This design was run with modified .lib files in place of the original ASAP7 PDK's. Gate delays, capacitances and power were changed (see the excerpt below), so these are not the results of the original ASAP7. The PDK's .lef, .gds and wire RC files are unchanged.

<file path="src/rtl/cruise_ctrl_p_if.sv">
// Driver/actuator/dashboard bundle for cruise_ctrl_p; slave is the controller's view.
interface cruise_ctrl_p_if #(
    parameter int SPEED_W = 8,
    parameter int AWARE_W = 3,
    parameter int FUEL_W  = 3
);
    logic               speed_up;
    logic               speed_down;
    logic [AWARE_W-1:0] awareness;
    logic [SPEED_W-1:0] speed;
    logic [SPEED_W-1:0] c_speed;
    logic [FUEL_W-1:0]  fuel;
    logic               brake;
    logic               L;
    logic               G;
    logic               EQ;
    logic [1:0]         state;

    modport master (
        output speed_up, speed_down, awareness,
        input  speed, c_speed, fuel, brake, L, G, EQ, state
    );

    modport slave (
        input  speed_up, speed_down, awareness,
        output speed, c_speed, fuel, brake, L, G, EQ, state
    );
endinterface

</file>
<file path="src/rtl/cruise_ctrl_p.sv">
// Cruise controller: edge-detected set speed, current speed ramped toward a hazard-capped target.
// Outputs registered (flags combinational); CRUISE_RESUME_EN keeps the set speed through BRAKE.
module cruise_ctrl_p #(
    parameter int SPEED_W   = 8,
    parameter int SET_STEP  = 8,
    parameter int STEP      = 1,
    parameter int MAX_SPEED = 200,
    parameter int AWARE_W   = 3,
    parameter int BRAKE_LVL = 5,
    parameter int FUEL_W    = 3,
    parameter int FUEL_HOLD = 2
) (
    input  logic           clock,
    input  logic           reset_n,
    cruise_ctrl_p_if.slave bus
);
    localparam logic [1:0] HOLD  = 2'd0;
    localparam logic [1:0] ACCEL = 2'd1;
    localparam logic [1:0] DECEL = 2'd2;
    localparam logic [1:0] BRAKE = 2'd3;

    localparam int SW1 = SPEED_W + 1;
    localparam logic [SPEED_W-1:0] MAX_V   = SPEED_W'(MAX_SPEED);
    localparam logic [SW1-1:0]     MAX_X   = SW1'(MAX_SPEED);
    localparam logic [SW1-1:0]     SET_X   = SW1'(SET_STEP);
    localparam logic [SW1-1:0]     STEP_X  = SW1'(STEP);
    localparam logic [SW1-1:0]     STEP2_X = SW1'(2 * STEP);
    localparam logic [AWARE_W-1:0] BRAKE_V = AWARE_W'(BRAKE_LVL);

    logic [SPEED_W-1:0] speed_q, speed_d;
    logic [SPEED_W-1:0] c_speed_q, c_speed_d;
    logic [FUEL_W-1:0]  fuel_q, fuel_d;
    logic               brake_q, brake_d;
    logic [1:0]         state_q, state_d;
    logic               up_prev_q, up_prev_d;
    logic               dn_prev_q, dn_prev_d;

    logic [SPEED_W-1:0] cap, tgt;
    logic [SW1-1:0]     spd_x, cs_x, tgt_x, up_sum, acc_sum;
    logic               up_press, dn_press;

    always_comb begin
        cap      = MAX_V >> bus.awareness;
        tgt      = (speed_q < cap) ? speed_q : cap;
        spd_x    = {1'b0, speed_q};
        cs_x     = {1'b0, c_speed_q};
        tgt_x    = {1'b0, tgt};
        up_sum   = spd_x + SET_X;
        acc_sum  = cs_x + STEP_X;
        up_press = bus.speed_up & ~up_prev_q;
        dn_press = bus.speed_down & ~dn_prev_q;
    end

    always_comb begin
        up_prev_d = bus.speed_up;
        dn_prev_d = bus.speed_down;
        speed_d   = speed_q;
        c_speed_d = c_speed_q;
        fuel_d    = '0;
        brake_d   = 1'b0;

        if (bus.awareness >= BRAKE_V)
            state_d = BRAKE;
        else if (c_speed_q < tgt)
            state_d = ACCEL;
        else if (c_speed_q > tgt)
            state_d = DECEL;
        else
            state_d = HOLD;

        case (state_d)
            ACCEL: begin
                c_speed_d = (acc_sum > tgt_x) ? tgt : acc_sum[SPEED_W-1:0];
                fuel_d    = '1;
            end
            DECEL: begin
                c_speed_d = (cs_x < tgt_x + STEP_X) ? tgt : c_speed_q - STEP_X[SPEED_W-1:0];
            end
            BRAKE: begin
                c_speed_d = (cs_x < STEP2_X) ? '0 : c_speed_q - STEP2_X[SPEED_W-1:0];
                brake_d   = 1'b1;
            end
            default: begin
                fuel_d = FUEL_W'(FUEL_HOLD);
            end
        endcase

        // Presses are dropped while braking and on the exit edge; history still tracks.
        if (state_d == BRAKE) begin
`ifndef CRUISE_RESUME_EN
            speed_d = '0;
`endif
        end else if (state_q != BRAKE && (up_press ^ dn_press)) begin
            if (up_press)
                speed_d = (up_sum > MAX_X) ? MAX_V : up_sum[SPEED_W-1:0];
            else
                speed_d = (spd_x < SET_X) ? '0 : speed_q - SET_X[SPEED_W-1:0];
        end
    end

    always_ff @(posedge clock or negedge reset_n) begin
        if (!reset_n) begin
            speed_q   <= '0;
            c_speed_q <= '0;
            fuel_q    <= '0;
            brake_q   <= 1'b0;
            state_q   <= HOLD;
            up_prev_q <= 1'b0;
            dn_prev_q <= 1'b0;
        end else begin
            speed_q   <= speed_d;
            c_speed_q <= c_speed_d;
            fuel_q    <= fuel_d;
            brake_q   <= brake_d;
            state_q   <= state_d;
            up_prev_q <= up_prev_d;
            dn_prev_q <= dn_prev_d;
        end
    end

    assign bus.speed   = speed_q;
    assign bus.c_speed = c_speed_q;
    assign bus.fuel    = fuel_q;
    assign bus.brake   = brake_q;
    assign bus.state   = state_q;
    assign bus.L       = (c_speed_q < tgt);
    assign bus.G       = (c_speed_q > tgt);
    assign bus.EQ      = (c_speed_q == tgt);
endmodule

</file>
<file path="src/flat_wrapper.sv">
// flat-port wrapper written by rule: the top's interface ports become plain ports
module cruise_ctrl_p_flat 
#(
    parameter int SPEED_W   = 8,
    parameter int SET_STEP  = 8,
    parameter int STEP      = 1,
    parameter int MAX_SPEED = 200,
    parameter int AWARE_W   = 3,
    parameter int BRAKE_LVL = 5,
    parameter int FUEL_W    = 3,
    parameter int FUEL_HOLD = 2
)
  (clock, reset_n, bus_speed_up, bus_speed_down, bus_awareness, bus_speed, bus_c_speed, bus_fuel, bus_brake, bus_L, bus_G, bus_EQ, bus_state);
  cruise_ctrl_p_if #(.SPEED_W(SPEED_W), .AWARE_W(AWARE_W), .FUEL_W(FUEL_W)) bus_i ();
  input  logic clock;
  input  logic reset_n;
  input wire logic [$bits(bus_i.speed_up)-1:0] bus_speed_up;
  input wire logic [$bits(bus_i.speed_down)-1:0] bus_speed_down;
  input wire logic [$bits(bus_i.awareness)-1:0] bus_awareness;
  output wire logic [$bits(bus_i.speed)-1:0] bus_speed;
  output wire logic [$bits(bus_i.c_speed)-1:0] bus_c_speed;
  output wire logic [$bits(bus_i.fuel)-1:0] bus_fuel;
  output wire logic [$bits(bus_i.brake)-1:0] bus_brake;
  output wire logic [$bits(bus_i.L)-1:0] bus_L;
  output wire logic [$bits(bus_i.G)-1:0] bus_G;
  output wire logic [$bits(bus_i.EQ)-1:0] bus_EQ;
  output wire logic [$bits(bus_i.state)-1:0] bus_state;
  assign bus_i.speed_up = bus_speed_up;
  assign bus_i.speed_down = bus_speed_down;
  assign bus_i.awareness = bus_awareness;
  assign bus_speed = bus_i.speed;
  assign bus_c_speed = bus_i.c_speed;
  assign bus_fuel = bus_i.fuel;
  assign bus_brake = bus_i.brake;
  assign bus_L = bus_i.L;
  assign bus_G = bus_i.G;
  assign bus_EQ = bus_i.EQ;
  assign bus_state = bus_i.state;
  cruise_ctrl_p #(.SPEED_W(SPEED_W), .SET_STEP(SET_STEP), .STEP(STEP), .MAX_SPEED(MAX_SPEED), .AWARE_W(AWARE_W), .BRAKE_LVL(BRAKE_LVL), .FUEL_W(FUEL_W), .FUEL_HOLD(FUEL_HOLD)) u_core (.clock(clock), .reset_n(reset_n), .bus(bus_i));
endmodule
</file>
<file path="config.mk">
export PLATFORM = asap7
export DESIGN_NAME = cruise_ctrl_p_flat
export DESIGN_NICKNAME = d
export VERILOG_FILES = /design/src/rtl/cruise_ctrl_p_if.sv /design/src/rtl/cruise_ctrl_p.sv /design/src/flat_wrapper.sv
export SDC_FILE = /design/constraint.sdc
export NUM_CORES = 1
export LEC_CHECK = 0
export BC_NLDM_LIB_FILES = /design/modified/asap7sc7p5t_AO_RVT_FF_nldm_211120.lib /design/modified/asap7sc7p5t_INVBUF_RVT_FF_nldm_220122.lib /design/modified/asap7sc7p5t_OA_RVT_FF_nldm_211120.lib /design/modified/asap7sc7p5t_SIMPLE_RVT_FF_nldm_211120.lib /design/modified/asap7sc7p5t_SEQ_RVT_FF_nldm_220123.lib
export BUFFER_PORTS_ARGS = -buffer_cell BUFx4_ASAP7_75t_R
export CORE_MARGIN = 2
export CORE_UTILIZATION = 60
export CORNER = BC
export CTS_CLUSTER_DIAMETER = 20
export DETAILED_ROUTE_END_ITERATION = 8
export GPL_ROUTABILITY_DRIVEN = 0
export PLACE_DENSITY = 0.86
export SKIP_CTS_REPAIR_TIMING = 1
export SYNTH_ARGS = -nofsm -noshare
export SYNTH_HDL_FRONTEND = slang
export SYNTH_SLANG_ARGS = --single-unit
</file>
<file path="constraint.sdc">
# times in ps, capacitances in fF
create_clock -name clock -period 650 [get_ports clock]
set_input_delay 162.5 -clock clock [delete_from_list [all_inputs] [get_ports clock]]
set_output_delay 162.5 -clock clock [all_outputs]
set_load 10 [all_outputs]
</file>
<file path="asap7_excerpts/config.mk">
# Excerpt of asap7/config.mk
# The design's config.mk overrides what is set with ?=.
export DONT_USE_CELLS          = *x1p*_ASAP7* *xp*_ASAP7*
export DONT_USE_CELLS          += SDF* ICG*
export IO_PLACER_H             ?= M4
export IO_PLACER_V             ?= M5
export MIN_ROUTING_LAYER       ?= M2
export MIN_CLK_ROUTING_LAYER   ?= M4
export MAX_ROUTING_LAYER       ?= M7
</file>
<file path="asap7_excerpts/tech.lef">
# Excerpt of asap7/lef/asap7_tech_1x_201209.lef
LAYER M1
  TYPE ROUTING ;
  DIRECTION VERTICAL ;
  PITCH 0.036 ;
  WIDTH 0.018 ;
END M1
LAYER M2
  TYPE ROUTING ;
  DIRECTION HORIZONTAL ;
  WIDTH 0.018 ;
  PITCH 0.045 0.036 ;
END M2
LAYER M3
  TYPE ROUTING ;
  DIRECTION VERTICAL ;
  PITCH 0.036 ;
  WIDTH 0.018 ;
END M3
LAYER M4
  TYPE ROUTING ;
  DIRECTION HORIZONTAL ;
  PITCH 0.048 ;
  WIDTH 0.024 ;
END M4
LAYER M5
  TYPE ROUTING ;
  DIRECTION VERTICAL ;
  PITCH 0.048 ;
  WIDTH 0.024 ;
END M5
LAYER M6
  TYPE ROUTING ;
  DIRECTION HORIZONTAL ;
  PITCH 0.064 ;
  WIDTH 0.032 ;
END M6
LAYER M7
  TYPE ROUTING ;
  DIRECTION VERTICAL ;
  PITCH 0.064 ;
  WIDTH 0.032 ;
  TYPE ROUTING ;
  DIRECTION VERTICAL ;
END M7
# Excerpt of asap7/lef/asap7sc7p5t_28_R_1x_220121a.lef
SITE asap7sc7p5t
  CLASS CORE ;
  SIZE 0.054 BY 0.270 ;
END asap7sc7p5t
</file>
<file path="asap7_excerpts/setRC.tcl">
# Excerpt of asap7/setRC.tcl
# Resistance in kohm and capacitance in fF, per um of wire. Final timing uses extracted values instead.
set_layer_rc -layer M2 -resistance 4.62311E-02 -capacitance 1.84542E-01
set_layer_rc -layer M3 -resistance 3.63251E-02 -capacitance 1.53955E-01
set_layer_rc -layer M4 -resistance 2.03083E-02 -capacitance 1.89434E-01
set_layer_rc -layer M5 -resistance 1.93005E-02 -capacitance 1.71593E-01
set_layer_rc -layer M6 -resistance 1.18619E-02 -capacitance 1.76146E-01
set_layer_rc -layer M7 -resistance 1.25311E-02 -capacitance 1.47030E-01
set_wire_rc -signal -resistance 3.23151E-02 -capacitance 1.73323E-01
set_wire_rc -clock -resistance 5.13971E-02 -capacitance 1.44549E-01
</file>
<file path="asap7_excerpts/modified/cells.lib">
/* modified .lib: these are not the original PDK's values */
/* An excerpt, not the whole library; the values are the modified ones that the flow read. It holds,
   for a selection of cell families, the type with the most instances after synthesis (run 1). Some
   cells of the worst setup path after synthesis (run 1) are included. Delay tables are given for
   some arcs of that path, cut to the rows and columns near its slews and loads. Of an arc's
   conditions, only those that set its delay on the path are kept. Further tables are examples, with
   their first few index points only. Units and nominal conditions, the same in each file, are given
   once. Everything else is left out. */
/* /design/modified/asap7sc7p5t_AO_RVT_FF_nldm_211120.lib (modified) */
library (asap7sc7p5t_AO_RVT_FF_nldm_211120) {
  delay_model : table_lookup;
  capacitive_load_unit (1,ff);
  leakage_power_unit : "1pW";
  time_unit : "1ps";
  voltage_unit : "1V";
  nom_voltage : 0.77;
  lu_table_template (delay_template_7x7_x1) {
    variable_1 : input_net_transition;
    variable_2 : total_output_net_capacitance;
  }
  power_lut_template (power_template_7x7_x1) {
    variable_1 : input_transition_time;
    variable_2 : total_output_net_capacitance;
  }
  cell (AO21x1_ASAP7_75t_R) {
    area : 0.08748;
    leakage_power () {
      value : 45.9285;
    }
    pin (Y) {
      direction : output;
      function : "(A1 * A2) + (B)";
      max_capacitance : 46.08;
      internal_power () {
        related_pin : "B";
        when : "(!A1 * !A2)";
        rise_power (power_template_7x7_x1) {
          index_1 ("5, 10");
          index_2 ("0.72, 1.44");
          values ( \
            "0.215494, 0.225632", \
            "0.205147, 0.213489" \
          );
        }
      }
    }
    pin (A1) {
      direction : input;
      capacitance : 0.626208;
      rise_capacitance : 0.626208;
      fall_capacitance : 0.617713;
    }
    pin (A2) {
      direction : input;
      capacitance : 0.640515;
      rise_capacitance : 0.640515;
      fall_capacitance : 0.640341;
    }
    pin (B) {
      direction : input;
      capacitance : 0.640808;
      rise_capacitance : 0.633086;
      fall_capacitance : 0.640808;
    }
  }
  cell (AO33x2_ASAP7_75t_R) {
    area : 0.1458;
    pin (Y) {
      direction : output;
      function : "(A1 * A2 * A3) + (B1 * B2 * B3)";
      max_capacitance : 92.16;
      timing () {
        related_pin : "A2";
        timing_sense : positive_unate;
        timing_type : combinational;
        when : "(A1 * A3 * B1 * B2 * !B3)";
        cell_fall (delay_template_7x7_x1) {
          index_1 ("5, 10");
          index_2 ("1.44, 2.88, 5.76");
          values ( \
            "22.5916, 24.9234, 28.6542", \
            "23.5363, 25.8768, 29.5898" \
          );
        }
      }
    }
    pin (A1) {
      direction : input;
      capacitance : 0.551311;
      rise_capacitance : 0.546369;
      fall_capacitance : 0.551311;
    }
    pin (A2) {
      direction : input;
      capacitance : 0.486285;
      rise_capacitance : 0.486285;
      fall_capacitance : 0.48357;
    }
    pin (A3) {
      direction : input;
      capacitance : 0.520036;
      rise_capacitance : 0.520036;
      fall_capacitance : 0.516549;
    }
    pin (B1) {
      direction : input;
      capacitance : 0.585155;
      rise_capacitance : 0.584742;
      fall_capacitance : 0.585155;
    }
    pin (B2) {
      direction : input;
      capacitance : 0.526303;
      rise_capacitance : 0.526303;
      fall_capacitance : 0.519384;
    }
    pin (B3) {
      direction : input;
      capacitance : 0.547899;
      rise_capacitance : 0.547899;
      fall_capacitance : 0.540124;
    }
  }
}
/* /design/modified/asap7sc7p5t_INVBUF_RVT_FF_nldm_220122.lib (modified) */
library (asap7sc7p5t_INVBUF_RVT_FF_nldm_211120) {
  lu_table_template (delay_template_7x7_x1) {
    variable_1 : input_net_transition;
    variable_2 : total_output_net_capacitance;
  }
  cell (BUFx6f_ASAP7_75t_R) {
    area : 0.1458;
    leakage_power () {
      value : 208.744;
    }
    pin (Y) {
      direction : output;
      function : "A";
      max_capacitance : 184.32;
      timing () {
        related_pin : "A";
        timing_sense : positive_unate;
        timing_type : combinational;
        cell_rise (delay_template_7x7_x1) {
          index_1 ("5, 10");
          index_2 ("11.52, 23.04");
          values ( \
            "10.2803, 13.7871", \
            "11.2822, 14.7877" \
          );
        }
      }
    }
    pin (A) {
      direction : input;
      capacitance : 1.91975;
      rise_capacitance : 1.91975;
      fall_capacitance : 1.91465;
    }
  }
  cell (INVx1_ASAP7_75t_R) {
    area : 0.04374;
    leakage_power () {
      value : 20.8744;
    }
    pin (Y) {
      direction : output;
      function : "!A";
      max_capacitance : 46.08;
    }
    pin (A) {
      direction : input;
      capacitance : 0.724739;
      rise_capacitance : 0.724699;
      fall_capacitance : 0.724739;
    }
  }
  cell (INVx3_ASAP7_75t_R) {
    area : 0.0729;
    pin (Y) {
      direction : output;
      function : "!A";
      max_capacitance : 92.16;
      timing () {
        related_pin : "A";
        timing_sense : negative_unate;
        timing_type : combinational;
        cell_fall (delay_template_7x7_x1) {
          index_1 ("5, 10");
          index_2 ("5.76, 11.52");
          values ( \
            "6.74577, 10.8299", \
            "8.18904, 12.2259" \
          );
        }
      }
    }
    pin (A) {
      direction : input;
      capacitance : 2.07702;
      rise_capacitance : 2.07619;
      fall_capacitance : 2.07702;
    }
  }
}
/* /design/modified/asap7sc7p5t_OA_RVT_FF_nldm_211120.lib (modified) */
library (asap7sc7p5t_OA_RVT_FF_nldm_211120) {
  lu_table_template (delay_template_7x7_x1) {
    variable_1 : input_net_transition;
    variable_2 : total_output_net_capacitance;
  }
  power_lut_template (power_template_7x7_x1) {
    variable_1 : input_transition_time;
    variable_2 : total_output_net_capacitance;
  }
  cell (OA211x2_ASAP7_75t_R) {
    area : 0.11664;
    leakage_power () {
      value : 97.7843;
    }
    pin (Y) {
      direction : output;
      function : "(A1 * B * C) + (A2 * B * C)";
      max_capacitance : 92.16;
      timing () {
        related_pin : "A1";
        timing_sense : positive_unate;
        timing_type : combinational;
        cell_rise (delay_template_7x7_x1) {
          index_1 ("5, 10");
          index_2 ("1.44, 2.88, 5.76");
          values ( \
            "11.809, 13.5685, 16.4746", \
            "12.675, 14.3762, 17.2962" \
          );
        }
      }
      internal_power () {
        related_pin : "C";
        when : "(!A1 * A2 * B)";
        rise_power (power_template_7x7_x1) {
          index_1 ("5, 10, 20");
          index_2 ("1.44, 2.88");
          values ( \
            "0.314432, 0.322652", \
            "0.311516, 0.319458", \
            "0.307897, 0.314607" \
          );
        }
      }
    }
    pin (A1) {
      direction : input;
      capacitance : 0.800926;
      rise_capacitance : 0.794226;
      fall_capacitance : 0.800926;
    }
    pin (A2) {
      direction : input;
      capacitance : 0.84422;
      rise_capacitance : 0.843699;
      fall_capacitance : 0.84422;
    }
    pin (B) {
      direction : input;
      capacitance : 0.646785;
      rise_capacitance : 0.646785;
      fall_capacitance : 0.636831;
    }
    pin (C) {
      direction : input;
      capacitance : 0.661946;
      rise_capacitance : 0.661946;
      fall_capacitance : 0.64993;
    }
  }
}
/* /design/modified/asap7sc7p5t_SIMPLE_RVT_FF_nldm_211120.lib (modified) */
library (asap7sc7p5t_SIMPLE_RVT_FF_nldm_250407) {
  lu_table_template (delay_template_7x7) {
    variable_1 : input_net_transition;
    variable_2 : total_output_net_capacitance;
  }
  cell (AND2x2_ASAP7_75t_R) {
    area : 0.08748;
    cell_leakage_power : 97.7868;
    leakage_power () {
      value : 97.7868;
    }
    pin (Y) {
      direction : output;
      function : "(A * B)";
      max_capacitance : 92.16;
      timing () {
        related_pin : "A";
        timing_sense : positive_unate;
        timing_type : combinational;
        cell_rise (delay_template_7x7) {
          index_1 ("5, 10");
          index_2 ("1.44, 2.88");
          values ( \
            "12.6074, 14.7662", \
            "13.4489, 15.6056" \
          );
        }
      }
    }
    pin (A) {
      direction : input;
      capacitance : 0.853946;
      rise_capacitance : 0.853946;
      fall_capacitance : 0.836896;
    }
    pin (B) {
      direction : input;
      capacitance : 0.871287;
      rise_capacitance : 0.86997;
      fall_capacitance : 0.871287;
    }
  }
  cell (NAND2x1_ASAP7_75t_R) {
    area : 0.08748;
    cell_leakage_power : 75.2135;
    leakage_power () {
      value : 75.2135;
    }
    pin (Y) {
      direction : output;
      function : "(!A) + (!B)";
      max_capacitance : 46.08;
      timing () {
        related_pin : "A";
        timing_sense : negative_unate;
        timing_type : combinational;
        cell_rise (delay_template_7x7) {
          index_1 ("5, 10");
          index_2 ("0.72, 1.44");
          values ( \
            "3.95502, 4.97617", \
            "4.79093, 5.81818" \
          );
        }
      }
    }
    pin (A) {
      direction : input;
      capacitance : 1.32715;
      rise_capacitance : 1.32715;
      fall_capacitance : 1.28573;
    }
    pin (B) {
      direction : input;
      capacitance : 1.32908;
      rise_capacitance : 1.3271;
      fall_capacitance : 1.32908;
    }
  }
  cell (NOR2x1_ASAP7_75t_R) {
    area : 0.08748;
    cell_leakage_power : 34.4047;
    leakage_power () {
      value : 34.4047;
    }
    pin (Y) {
      direction : output;
      function : "(!A * !B)";
      max_capacitance : 46.08;
      timing () {
        related_pin : "A";
        timing_sense : negative_unate;
        timing_type : combinational;
        cell_rise (delay_template_7x7) {
          index_1 ("5, 10, 20");
          index_2 ("0.72, 1.44");
          values ( \
            "5.07968, 6.49394", \
            "5.9921, 7.4515", \
            "7.16759, 8.9076" \
          );
        }
      }
    }
    pin (A) {
      direction : input;
      capacitance : 1.65595;
      rise_capacitance : 1.60018;
      fall_capacitance : 1.65595;
    }
    pin (B) {
      direction : input;
      capacitance : 1.67837;
      rise_capacitance : 1.67837;
      fall_capacitance : 1.67539;
    }
  }
  cell (OR3x1_ASAP7_75t_R) {
    area : 0.08748;
    cell_leakage_power : 56.0612;
    leakage_power () {
      value : 56.0612;
    }
    pin (Y) {
      direction : output;
      function : "(A) + (B) + (C)";
      max_capacitance : 46.08;
    }
    pin (A) {
      direction : input;
      capacitance : 0.908636;
      rise_capacitance : 0.908636;
      fall_capacitance : 0.906929;
    }
    pin (B) {
      direction : input;
      capacitance : 0.85233;
      rise_capacitance : 0.836029;
      fall_capacitance : 0.85233;
    }
    pin (C) {
      direction : input;
      capacitance : 0.898313;
      rise_capacitance : 0.880097;
      fall_capacitance : 0.898313;
    }
  }
  cell (OR4x1_ASAP7_75t_R) {
    area : 0.10206;
    pin (Y) {
      direction : output;
      function : "(A) + (B) + (C) + (D)";
      max_capacitance : 46.08;
      timing () {
        related_pin : "D";
        timing_sense : positive_unate;
        timing_type : combinational;
        cell_fall (delay_template_7x7) {
          index_1 ("10, 20");
          index_2 ("0.72, 1.44");
          values ( \
            "12.8735, 14.2825", \
            "13.6115, 15.0244" \
          );
        }
      }
    }
    pin (A) {
      direction : input;
      capacitance : 0.913133;
      rise_capacitance : 0.913133;
      fall_capacitance : 0.910978;
    }
    pin (B) {
      direction : input;
      capacitance : 0.852967;
      rise_capacitance : 0.83698;
      fall_capacitance : 0.852967;
    }
    pin (C) {
      direction : input;
      capacitance : 0.851144;
      rise_capacitance : 0.833536;
      fall_capacitance : 0.851144;
    }
    pin (D) {
      direction : input;
      capacitance : 0.876316;
      rise_capacitance : 0.857171;
      fall_capacitance : 0.876316;
    }
  }
  cell (TIEHIx1_ASAP7_75t_R) {
    area : 0.04374;
    cell_leakage_power : 0.735119;
    leakage_power () {
      value : 0.735119;
    }
    pin (H) {
      direction : output;
      function : "1";
    }
  }
  cell (XNOR2x2_ASAP7_75t_R) {
    area : 0.16038;
    cell_leakage_power : 112.686;
    leakage_power () {
      value : 112.686;
    }
    pin (Y) {
      direction : output;
      function : "(A * B) + (!A * !B)";
      max_capacitance : 92.16;
      timing () {
        related_pin : "A";
        timing_sense : non_unate;
        timing_type : combinational;
        cell_rise (delay_template_7x7) {
          index_1 ("5, 10");
          index_2 ("1.44, 2.88");
          values ( \
            "15.3441, 17.022", \
            "16.1991, 17.881" \
          );
        }
      }
    }
    pin (A) {
      direction : input;
      capacitance : 1.33116;
      rise_capacitance : 1.32327;
      fall_capacitance : 1.33116;
    }
    pin (B) {
      direction : input;
      capacitance : 1.24764;
      rise_capacitance : 1.24764;
      fall_capacitance : 1.12941;
    }
  }
}
/* /design/modified/asap7sc7p5t_SEQ_RVT_FF_nldm_220123.lib (modified) */
library (asap7sc7p5t_SEQ_RVT_FF_nldm_220123) {
  lu_table_template (delay_template_7x7) {
    variable_1 : input_net_transition;
    variable_2 : total_output_net_capacitance;
  }
  power_lut_template (passive_power_template_7x1) {
    variable_1 : input_transition_time;
  }
  cell (DFFASRHQNx1_ASAP7_75t_R) {
    area : 0.37908;
    leakage_power () {
      value : 97.2422;
    }
    pin (QN) {
      direction : output;
      function : "IQN";
      max_capacitance : 46.08;
      timing () {
        related_pin : "CLK";
        timing_sense : non_unate;
        timing_type : rising_edge;
        cell_rise (delay_template_7x7) {
          index_1 ("5, 10, 20");
          index_2 ("0.72, 1.44, 2.88");
          values ( \
            "32.5106, 35.6187, 40.7488", \
            "33.8439, 36.9609, 42.0934", \
            "36.2268, 39.3441, 44.4762" \
          );
        }
      }
    }
    pin (CLK) {
      direction : input;
      capacitance : 0.654098;
      rise_capacitance : 0.654098;
      fall_capacitance : 0.653845;
      internal_power () {
        when : "(!D * !RESETN * !SETN * !QN)";
        rise_power (passive_power_template_7x1) {
          index_1 ("5, 10, 20");
          values ( \
            "0.44823, 0.441744, 0.435462" \
          );
        }
      }
    }
    pin (D) {
      direction : input;
      capacitance : 0.810458;
      rise_capacitance : 0.810458;
      fall_capacitance : 0.806664;
    }
    pin (RESETN) {
      direction : input;
      capacitance : 1.04378;
      rise_capacitance : 1.04378;
      fall_capacitance : 1.04039;
    }
    pin (SETN) {
      direction : input;
      capacitance : 1.5138;
      rise_capacitance : 1.51074;
      fall_capacitance : 1.5138;
    }
    ff (IQN,IQNN) {
      clear : "!SETN";
      clocked_on : "CLK";
      next_state : "!D";
      preset : "!RESETN";
    }
  }
}
</file>
The following results are with the modified .lib, not the original.
# The excerpt's cells in the synthesized netlist (run 1)

Instances and area:

| cell type                     | number | area (um2) |
|---|---|---|
| AO21x1                        | 27     | 2.362 |
| DFFASRHQNx1                   | 20     | 7.582 |
| OA211x2                       | 18     | 2.100 |
| INVx1                         | 17     | 0.744 |
| AND2x2                        | 15     | 1.312 |
| NAND2x1                       | 14     | 1.225 |
| OR3x1                         | 14     | 1.225 |
| BUFx6f                        | 12     | 1.750 |
| XNOR2x2                       | 7      | 1.123 |
| NOR2x1                        | 7      | 0.612 |
| OR4x1                         | 4      | 0.408 |
| INVx3                         | 2      | 0.146 |
| AO33x2                        | 1      | 0.146 |
| TIEHIx1                       | 1      | 0.044 |
| types not in the excerpt (37) | 141    | 16.140 |
| total                         | 300    | 36.917 |

# Cell delays on the worst setup path before layout (run 1)

Ideal clock, no wire load.

Path kind: input to output
Arrival at the input port: 162.5 ps

Arcs:

| cell type | arc     | edges        | input slew (ps) | load (fF) | arc delay (ps) |
|---|---|---|---|---|---|
| BUFx6f    | A to Y  | rise to rise | 0.0             | 11.82     | 9.4 |
| INVx3     | A to Y  | rise to fall | 9.9             | 6.21      | 8.5 |
| OR4x1     | D to Y  | fall to fall | 11.3            | 0.48      | 12.5 |
| AO33x2    | A2 to Y | fall to fall | 4.4             | 2.81      | 24.7 |
| AO21x2    | A2 to Y | fall to fall | 11.5            | 1.91      | 15.1 |
| BUFx6f    | A to Y  | fall to fall | 7.3             | 9.01      | 10.2 |
| AO221x1   | B1 to Y | fall to fall | 7.2             | 0.54      | 14.7 |
| AO221x1   | C to Y  | fall to fall | 6.4             | 1.91      | 19.7 |
| BUFx6f    | A to Y  | fall to fall | 11.8            | 8.92      | 11.1 |
| OR3x2     | A to Y  | fall to fall | 7.2             | 7.96      | 16.6 |
| AO21x2    | A1 to Y | fall to fall | 12.9            | 5.21      | 20.0 |
| INVx4     | A to Y  | fall to rise | 13.7            | 12.58     | 13.2 |

Arrival: 338.1 ps
Required time: 487.5 ps
Slack: 149.4 ps

The following results are with the modified .lib, not the original.
==> results of run 1 <==
worst paths after layout:
path                                          start                     to  slack [ps]  cells past startpoint
worst max-delay path               bus_awareness[1]                  bus_G         106                     11
worst min-delay path            u_core.bus.state[1]    u_core.bus.speed[5]          54                      2
worst max register to register  u_core.bus.speed[5]  u_core.bus.c_speed[3]         359                     10
worst min register to register  u_core.bus.state[1]    u_core.bus.speed[5]          54                      2
max in group asynchronous                   reset_n  u_core.bus.c_speed[1]         502                      1
min in group asynchronous                   reset_n    u_core.bus.speed[5]         135                      1
area by class of cell:
class / instances / share of cell area, %
Clock buffer: 4 / 0.991
Timing Repair Buffer: 28 / 7.19
Sequential cell: 20 / 19.1
Tie cell: 23 / 2.53
Inverter: 30 / 4.07
Multi-Input combinational cell: 221 / 62.0
Tap cell: 56 / 4.11
flip-flops by register name, indices dropped and copies added, names as in the netlist:
| signal | cells |
|---|---|
| u_core.bus.c_speed | 8 |
| u_core.bus.speed | 5 |
| u_core.bus.fuel | 2 |
| u_core.bus.state | 2 |
| u_core.bus.brake | 1 |
| u_core.dn_prev_q | 1 |
| u_core.up_prev_q | 1 |
cell usage after synthesis (3+ instances only):
cell type	instances	area, um2
AOI21x1	8	0.933
NOR2x1	7	0.612
INVx1	17	0.744
OA21x2	18	1.84
AND3x1	14	1.22
DFFASRHQNx1	20	7.58
AO32x1	7	0.816
XNOR2x2	7	1.12
NAND2x1	14	1.22
AO21x1	27	2.36
OR4x1	4	0.408
OR2x2	5	0.437
BUFx2	10	0.729
INVx2	9	0.525
AND4x1	6	0.612
AO211x2	4	0.933
BUFx6f	12	1.75
OA211x2	18	2.10
AND2x2	15	1.31
OR3x1	14	1.22
OR3x2	3	0.306
OAI21x1	8	0.933
AO22x1	3	0.394
AND4x2	4	0.467
AOI211x1	4	0.700
AO221x1	7	1.02
OR4x2	3	0.350
routing by layer:
metal | wire (um) | part of all wire [%] | vias to the layer above | global-route usage (%)
M6 | 0 | 0 | 0 | 0
M2 | 281 | 35 | 1719 | 16.2
M7 | 0 | 0 | - | 0
M4 | 100 | 12 | 31 | 1.68
M3 | 404 | 50 | 261 | 13.8
M5 | 19 | 2.4 | 0 | 1.51
M1 | - | - | 1130 | -
logic make-up after synthesis:
logic type	after synthesis	synth area share [%]
xor+xnor	7	3.04
compound gates	116	37.8
other cells	2	0.237
flops	20	20.5
buf+inv	57	12.5
simple gates	98	25.9
power by group through the flow:
stage	sequential, mW	combinational [mW]	clock [mW]
after floorplan	0.101	0.556	0
after global placement	0.132	0.570	0
after detailed placement	0.133	0.572	0
after CTS	0.131	0.573	0.0336
after global routing	0.133	0.588	0.0349
final	0.131	0.575	0.0337
worst min-delay path: stages, from the launching register on:
cell         delay, ps
DFFASRHQNx1         43
OAI21x1              9
OA211x2             13
per-stage QoR:
| stage | power, mW | setup slack (ps) | util, % |
|---|---|---|---|
| finish | 0.740 | 106 | 67.6 |
| global placement | 0.702 | 112 | 66.9 |
| detailed placement | 0.704 | 109 | 66.9 |
| floorplan | 0.657 | 149 | - |
| global route | 0.756 | 101 | 67.6 |
| CTS | 0.737 | 109 | 67.6 |
==> flow_summary.json, run 1 <==
{
  "outcome": "completed",
  "grt_pass1_wl_mm": 1.28,
  "cts_sinks": 20,
  "cts_buffers": 3,
  "async_flop_share_pct": 100,
  "slew_violations": 0,
  "drt_wl_total_um": 805,
  "grt.total_usage_pct": 6.87,
  "core_um2": 58.8,
  "stdcell_count": 382,
  "multi_input_area_um2": 24.6,
  "overflow": 0,
  "path_cells": "BUFx4 > INVx2 > AO211x2 > AO33x2 > AO21x2 > AO221x1 > AO221x1 > OR3x2 > AO21x2 > INVx4 > BUFx4",
  "route.detailed.drc": 0,
  "hold_slack_ps": 54.3,
  "syn_area_per_cell_um2": 0.123,
  "clkLatencyLatePin_ps": 26,
  "dieArea_um2": 140,
  "fin_skew_ps": 3.42,
  "ctsLongestPathBuffers": 2,
  "rsz0062_at_grt": "no",
  "die_h_um": 11.8,
  "start_util_pct": 62.8,
  "p_int_uw": 380,
  "placed_cell_area_um2": 39.3,
  "grt_max_degree": 21,
  "clkPwrFrac_pct": 4.5,
  "drtIter0Drc": 114,
  "design_area_um2": 39.7,
  "cts_root_buf": "BUFx2",
  "netlist_area_um2": 36.9,
  "ys.flop_type": "DFFASRHQNx1",
  "maxCapViolations": 0,
  "max_stage_delay_ps": 34,
  "avgRoutedWirePerCell_um": 2.11,
  "cts_tree": "built",
  "p_comb_share_pct": 77.7,
  "ys_warn_count": 1,
  "die_x_um": 11.8,
  "io_buffers": 28,
  "period_minus_slack_ps": 544,
  "clkTransAtPathRegs_ps": 20,
  "ant_nets": 0,
  "p_seq_share_pct": 17.8,
  "crit_fanout": 16,
  "place_inst": 378,
  "hpwl_um": 612,
  "hold_viol_final": 0,
  "layout_commonest_cell": "BUFx4",
  "hold_class": "flip-flop to flip-flop",
  "crit_family": "compound AO/OA/AOI/OAI gates",
  "fmax_ghz": 1.84,
  "startpoint_type": "primary input",
  "p_leak_nw": 17.9,
  "cp-end-kind": "primary output",
  "vias_per_cell": 8.22,
  "ios": 32,
  "crit_buf_inv": 4,
  "tns_ps": 0,
  "drive_gt1_share_pct": 42.0,
  "ys_seq_area_share_pct": 20.5,
  "fin_nets": 334,
  "dr.pass1.iters": 4,
  "cp.required_ps": 488,
  "htreeDepth": 1,
  "crit_arrival_ps": 382,
  "row_count": 28,
  "antenna_cells": 0,
  "crit_type": "primary input to primary output",
  "grt_pass1_vias": 2581,
  "tightest_slew_ps": 110,
  "syn_inst": 300,
  "n_fill_cell": 319,
  "slew_headroom_pct": 65.8,
  "vdd_drop_max_uv": 5040,
  "p_switching_uw": 360,
  "areaGrowthSynthToFinish_pct": 7.62,
  "ys_ff_latch": 20,
  "power_density_nw_per_um2": 18600,
  "slowest_stage": "AO221x1",
  "period_share_pct": 83.7,
  "vias": 3141,
  "setup_violations": 0,
  "regArea_um2": 7.58,
  "switching_share_pct": 48.7,
  "synth_cell_type_count": 51,
  "final_cell_mix": "BUFx4, AO21x1, DFFASRHQNx1, TIEHIx1"
}
Note: power is estimated with default switching activity, not from simulation.
==> run 2, diff against run 1 <==
ABC_AREA = 1   (was unset)
CORE_UTILIZATION = 54   (was 60)
PLACE_DENSITY = 0.82   (was 0.86)
clock period = 490 ps   (was 650 ps; I/O delays follow)
The following results are with the modified .lib, not the original.
==> flow_summary.json, run 2 <==
{
  "crit_type": "primary input to primary output",
  "htreeDepth": 1,
  "synth.most_common_cell": "NAND2x1",
  "die_x_um": 12.2,
  "synth_cell_type_count": 35,
  "ctsLongestPathBuffers": 2,
  "drtIter0Drc": 69,
  "largest_reg_flops": 8,
  "crit_family": "simple AND/OR/NAND/NOR gates",
  "period_share_pct": 89.2,
  "place_inst": 402,
  "ys_ff_latch": 20,
  "final_cell_mix": "NAND2x1, INVx1, BUFx4",
  "synth_area_leaders": "NAND2x1, DFFASRHQNx1, NAND3x1",
  "clkTransAtPathRegs_ps": 23,
  "die_h_um": 12.2,
  "grt_pass1_vias": 2415,
  "wl_m3_um": 351,
  "clkLatencyLatePin_ps": 25,
  "hold_class": "flip-flop to flip-flop",
  "tightest_slew_ps": 80.2,
  "outcome": "completed",
  "p_leak_nw": 21.2,
  "r2r_start": "u_core.bus.speed[6]",
  "dr.pass1.iters": 3,
  "crit_arrival_ps": 315,
  "dieArea_um2": 150,
  "crit_start": "bus_awareness[1]",
  "dr_wl_m4_um": 57,
  "stdcell_count": 406,
  "grt_max_degree": 21,
  "fmax_ghz": 2.29,
  "synth_commonest_cells": "NAND2x1, INVx1, NAND3x1, DFFASRHQNx1, XOR2x2",
  "n_fill_cell": 350,
  "maxCapViolations": 0,
  "cts_root_buf": "BUFx2",
  "crit_fanout": 12,
  "rsz0062_at_grt": "no",
  "hpwl_um": 579,
  "vias": 2539,
  "antenna_cells": 0,
  "path_cells": "BUFx4 > OR2x6 > NAND2x1 > NAND3x1 > NAND2x1 > OR3x1 > NAND2x2 > NAND2x2 > NAND3x1 > NAND2x1 > NAND2x2 > NOR2x2 > AOI21x1 > BUFx4",
  "avgRoutedWirePerCell_um": 1.69,
  "whs_path_depth": 2,
  "cts_buffers": 3,
  "slowest_stage": "AOI21x1",
  "cts_tree": "built",
  "drive_gt1_share_pct": 25.9,
  "overflow": 0,
  "cp.depth": 14,
  "vdd_drop_max_uv": 4730,
  "fin_skew_ps": 2.52,
  "syn_area_per_cell_um2": 0.117,
  "p_total_uw": 925,
  "tns_ps": 0,
  "slew_headroom_pct": 74.9,
  "areaGrowthSynthToFinish_pct": 10.2,
  "vias_per_cell": 6.25,
  "period_minus_slack_ps": 437,
  "hold_viol_final": 0,
  "synth_area_leader_cell": "NAND2x1",
  "io_buffers": 28,
  "synth_top_cell_area_share_pct": 22.7,
  "cp.required_ps": 368,
  "ant_nets": 0,
  "startpoint_type": "primary input",
  "ys.flop_type": "DFFASRHQNx1",
  "row_count": 29,
  "ys_seq_area_share_pct": 20.7,
  "slew_violations": 0,
  "core_um2": 63.8,
  "cp-end-kind": "primary output",
  "start_util_pct": 57.5,
  "hp-start": "u_core.bus.c_speed[7]",
  "worst-r2r-cell-count": 15,
  "netlist_area_um2": 36.7,
  "async_flop_share_pct": 100,
  "fin_nets": 356,
  "route.detailed.drc": 0,
  "cts_sinks": 20,
  "power_density_nw_per_um2": 22900,
  "syn_inst": 313,
  "setup_violations": 0,
  "ios": 32,
  "drt_wl_total_um": 688,
  "grt_pass1_wl_mm": 1.14,
  "grt.total_usage_pct": 5.71,
  "wl_m2_um": 264,
  "max_stage_delay_ps": 27,
  "crit_buf_inv": 2,
  "ys_warn_count": 1,
  "layout_commonest_cell": "NAND2x1"
}
## run 2: worst register-to-register path, stage by stage, from the launching register on
cell         delay, ps
DFFASRHQNx1         65
INVx4               23
XOR2x1              15
NAND2x1              4
OR3x1               24
NAND2x2             22
NAND2x2              9
NAND3x1              7
NAND2x1              6
NAND2x2              5
NOR2x2              10
NAND2x1              8
NAND2x2             11
AOI21x1             38
OAI21x1             14
NAND2x1              5
## run 2: stage by stage
step                area, um2  utilization (%)  setup WS, ps  hold WS [ps]
finish                   40.4             63.3          52.9          45.3
global route             40.4             63.3          45.5          46.9
CTS                      40.4             63.3          53.1          44.9
detailed placement       40.1             62.8          53.4          44.7
global placement         40.1             62.8          57.1          44.3
floorplan                37.6                -          76.9          42.2
## run 2: worst paths after layout
path	to	slack [ps]
setup / recovery	bus_L	53
hold / removal	u_core.bus.c_speed[7]	45
setup reg to reg	u_core.bus.c_speed[2]	214
hold reg to reg	u_core.bus.c_speed[7]	45
max in group asynchronous	u_core.bus.speed[6]	381
min in group asynchronous	u_core.bus.c_speed[1]	93
## run 2: kinds of logic after synthesis
kind of cell | Yosys count | synth area share (%)
flops | 20 | 20.7
buf+inv | 68 | 12.4
compound gates | 44 | 13.1
xor+xnor | 15 | 6.64
simple gates | 164 | 47.0
other cells | 2 | 0.238
## run 2: cell type report
class / count / area, um2 / share of cell area (%)
tie: 23 / 1.01 / 2.49
inverter: 50 / 2.49 / 6.17
clock inverter: 1 / 0.0875 / 0.216
tap: 58 / 1.69 / 4.18
timing repair buffer: 28 / 2.86 / 7.07
clock buffer: 3 / 0.219 / 0.541
multi-input combinational: 223 / 24.5 / 60.6
sequential: 20 / 7.58 / 18.8
## run 2: metal layers
layer	global-route usage, %	up-vias	share of wire, %
M1	-	1015	-
M2	12.8	1375	38
M3	12.1	131	51
M4	1.14	18	8.3
M5	1.36	0	2.2
M6	0	0	0
M7	0	-	0
## run 2: power by group
part           leakage, nW  switching, mW  internal [mW]
combinational         19.9          0.437          0.299
clock                0.146         0.0265         0.0115
sequential            1.13         0.0420          0.110
total                 21.2          0.505          0.420
==> run 3, diff against run 2 <==
ABC_AREA = unset   (was 1)
CORE_MARGIN = 1   (was 2)
The following results are with the modified .lib, not the original.
==> flow_summary.json, run 3 (synthesis results as in run 1) <==
{
  "place_inst": 383,
  "p_int_uw": 507,
  "ios": 32,
  "final_cell_mix": "BUFx4, AO21x1, DFFASRHQNx1, TIEHIx1",
  "vias_per_cell": 7.76,
  "maxCapViolations": 0,
  "ant_nets": 0,
  "power_density_nw_per_um2": 24600,
  "drtIter0Drc": 152,
  "core_um2": 66.5,
  "crit_buf_inv": 4,
  "route.detailed.drc": 0,
  "cp.required_ps": 368,
  "setup_violations": 0,
  "switching_share_pct": 48.4,
  "grt.total_usage_pct": 8.72,
  "fin_ws_ps": 32.3,
  "p_switching_uw": 476,
  "n_fill_cell": 389,
  "outcome": "completed",
  "placed_cell_area_um2": 39.5,
  "cts_buffers": 3,
  "avgRoutedWirePerCell_um": 1.99,
  "die_x_um": 10.3,
  "ctsLongestPathBuffers": 2,
  "antenna_cells": 0,
  "p_comb_share_pct": 77.8,
  "slew_violations": 0,
  "design_area_um2": 39.9,
  "overflow": 0,
  "cts_tree": "built",
  "crit_arrival_ps": 335,
  "startpoint_type": "primary input",
  "fin_skew_ps": 3.22,
  "slew_headroom_pct": 67.0,
  "htreeDepth": 1,
  "hpwl_um": 598,
  "period_share_pct": 93.4,
  "layout_commonest_cell": "BUFx4",
  "vdd_drop_max_uv": 4930,
  "hold_viol_final": 0,
  "hold_class": "flip-flop to flip-flop",
  "areaGrowthSynthToFinish_pct": 8.17,
  "start_util_pct": 55.5,
  "p_seq_share_pct": 17.7,
  "rsz0062_at_grt": "no",
  "slowest_stage": "AO21x1",
  "p_leak_nw": 17.9,
  "drive_gt1_share_pct": 42.2,
  "hold_slack_ps": 52.8,
  "cts_root_buf": "BUFx2",
  "period_minus_slack_ps": 458,
  "p_total_uw": 984,
  "tns_ps": 0,
  "dp_slack_ps": 37.4,
  "crit_type": "primary input to primary output",
  "clkPwrFrac_pct": 4.5,
  "multi_input_area_um2": 24.6,
  "cp-end-kind": "primary output",
  "drt_wl_total_um": 770,
  "stdcell_count": 387,
  "largest_reg_flops": 8,
  "max_stage_delay_ps": 28,
  "io_buffers": 28,
  "cts_sinks": 20,
  "path_cells": "BUFx4 > INVx3 > OR4x1 > AO33x2 > AO21x2 > AO211x2 > AO221x1 > AO21x1 > AO21x2 > INVx4 > BUFx4",
  "vias": 3003,
  "crit_fanout": 18,
  "crit_family": "compound AO/OA/AOI/OAI gates",
  "grt_pass1_vias": 2613,
  "tightest_slew_ps": 106,
  "clkTransAtPathRegs_ps": 21,
  "grt_pass1_wl_mm": 1.25,
  "fin_nets": 335,
  "grt_max_degree": 21,
  "row_count": 30,
  "regArea_um2": 7.58,
  "dr.pass1.iters": 4,
  "fin_util_pct": 60.1,
  "fmax_ghz": 2.19,
  "clkLatencyLatePin_ps": 26,
  "dieArea_um2": 105,
  "die_h_um": 10.3
}
-- run 3: final cells by class --
type | count | share of cell area, %
multi-input cells | 221 | 61.7
repair buffers | 29 | 7.37
flip-flops and latches | 20 | 19.0
clock buffers | 4 | 0.986
inverters | 30 | 4.05
well taps | 60 | 4.38
tie cells | 23 | 2.52
-- run 3: power groups by stage --
| stage | registers (mW) | clock network, mW | logic, mW |
|---|---|---|---|
| floorplan | 0.134 | 0 | 0.737 |
| global placement | 0.176 | 0 | 0.759 |
| detailed placement | 0.176 | 0 | 0.762 |
| CTS | 0.174 | 0.0440 | 0.764 |
| global route | 0.177 | 0.0455 | 0.784 |
| finish | 0.175 | 0.0439 | 0.765 |
-- run 3: worst reg2reg max path: cells and delay by family, from the launching register on --
family | cells | stage delay [ps]
flip-flops | 1 | 71
AND/OR/NAND/NOR | 1 | 30
buffers and inverters | 2 | 14
AO/OA/AOI/OAI | 8 | 166
-- run 3: final timing paths --
path / slack [ps] / from / depth (start not counted) / to
hold / removal: 53 / u_core.bus.state[1] / 2 / u_core.bus.speed[5]
min in group asynchronous: 95 / reset_n / 1 / u_core.bus.speed[5]
setup / recovery: 32 / bus_awareness[0] / 11 / bus_G
max in group asynchronous: 382 / reset_n / 1 / u_core.bus.c_speed[5]
setup reg to reg: 197 / u_core.bus.speed[5] / 11 / u_core.bus.c_speed[5]
hold reg to reg: 53 / u_core.bus.state[1] / 2 / u_core.bus.speed[5]
-- run 3: metal layers --
layer	routed length (um)	vias to the layer above	GRT usage [%]
M5	13	0	1.64
M2	290	1636	21.8
M7	0	-	0
M1	-	1132	-
M4	78	22	1.12
M6	0	0	0
M3	387	213	17.5
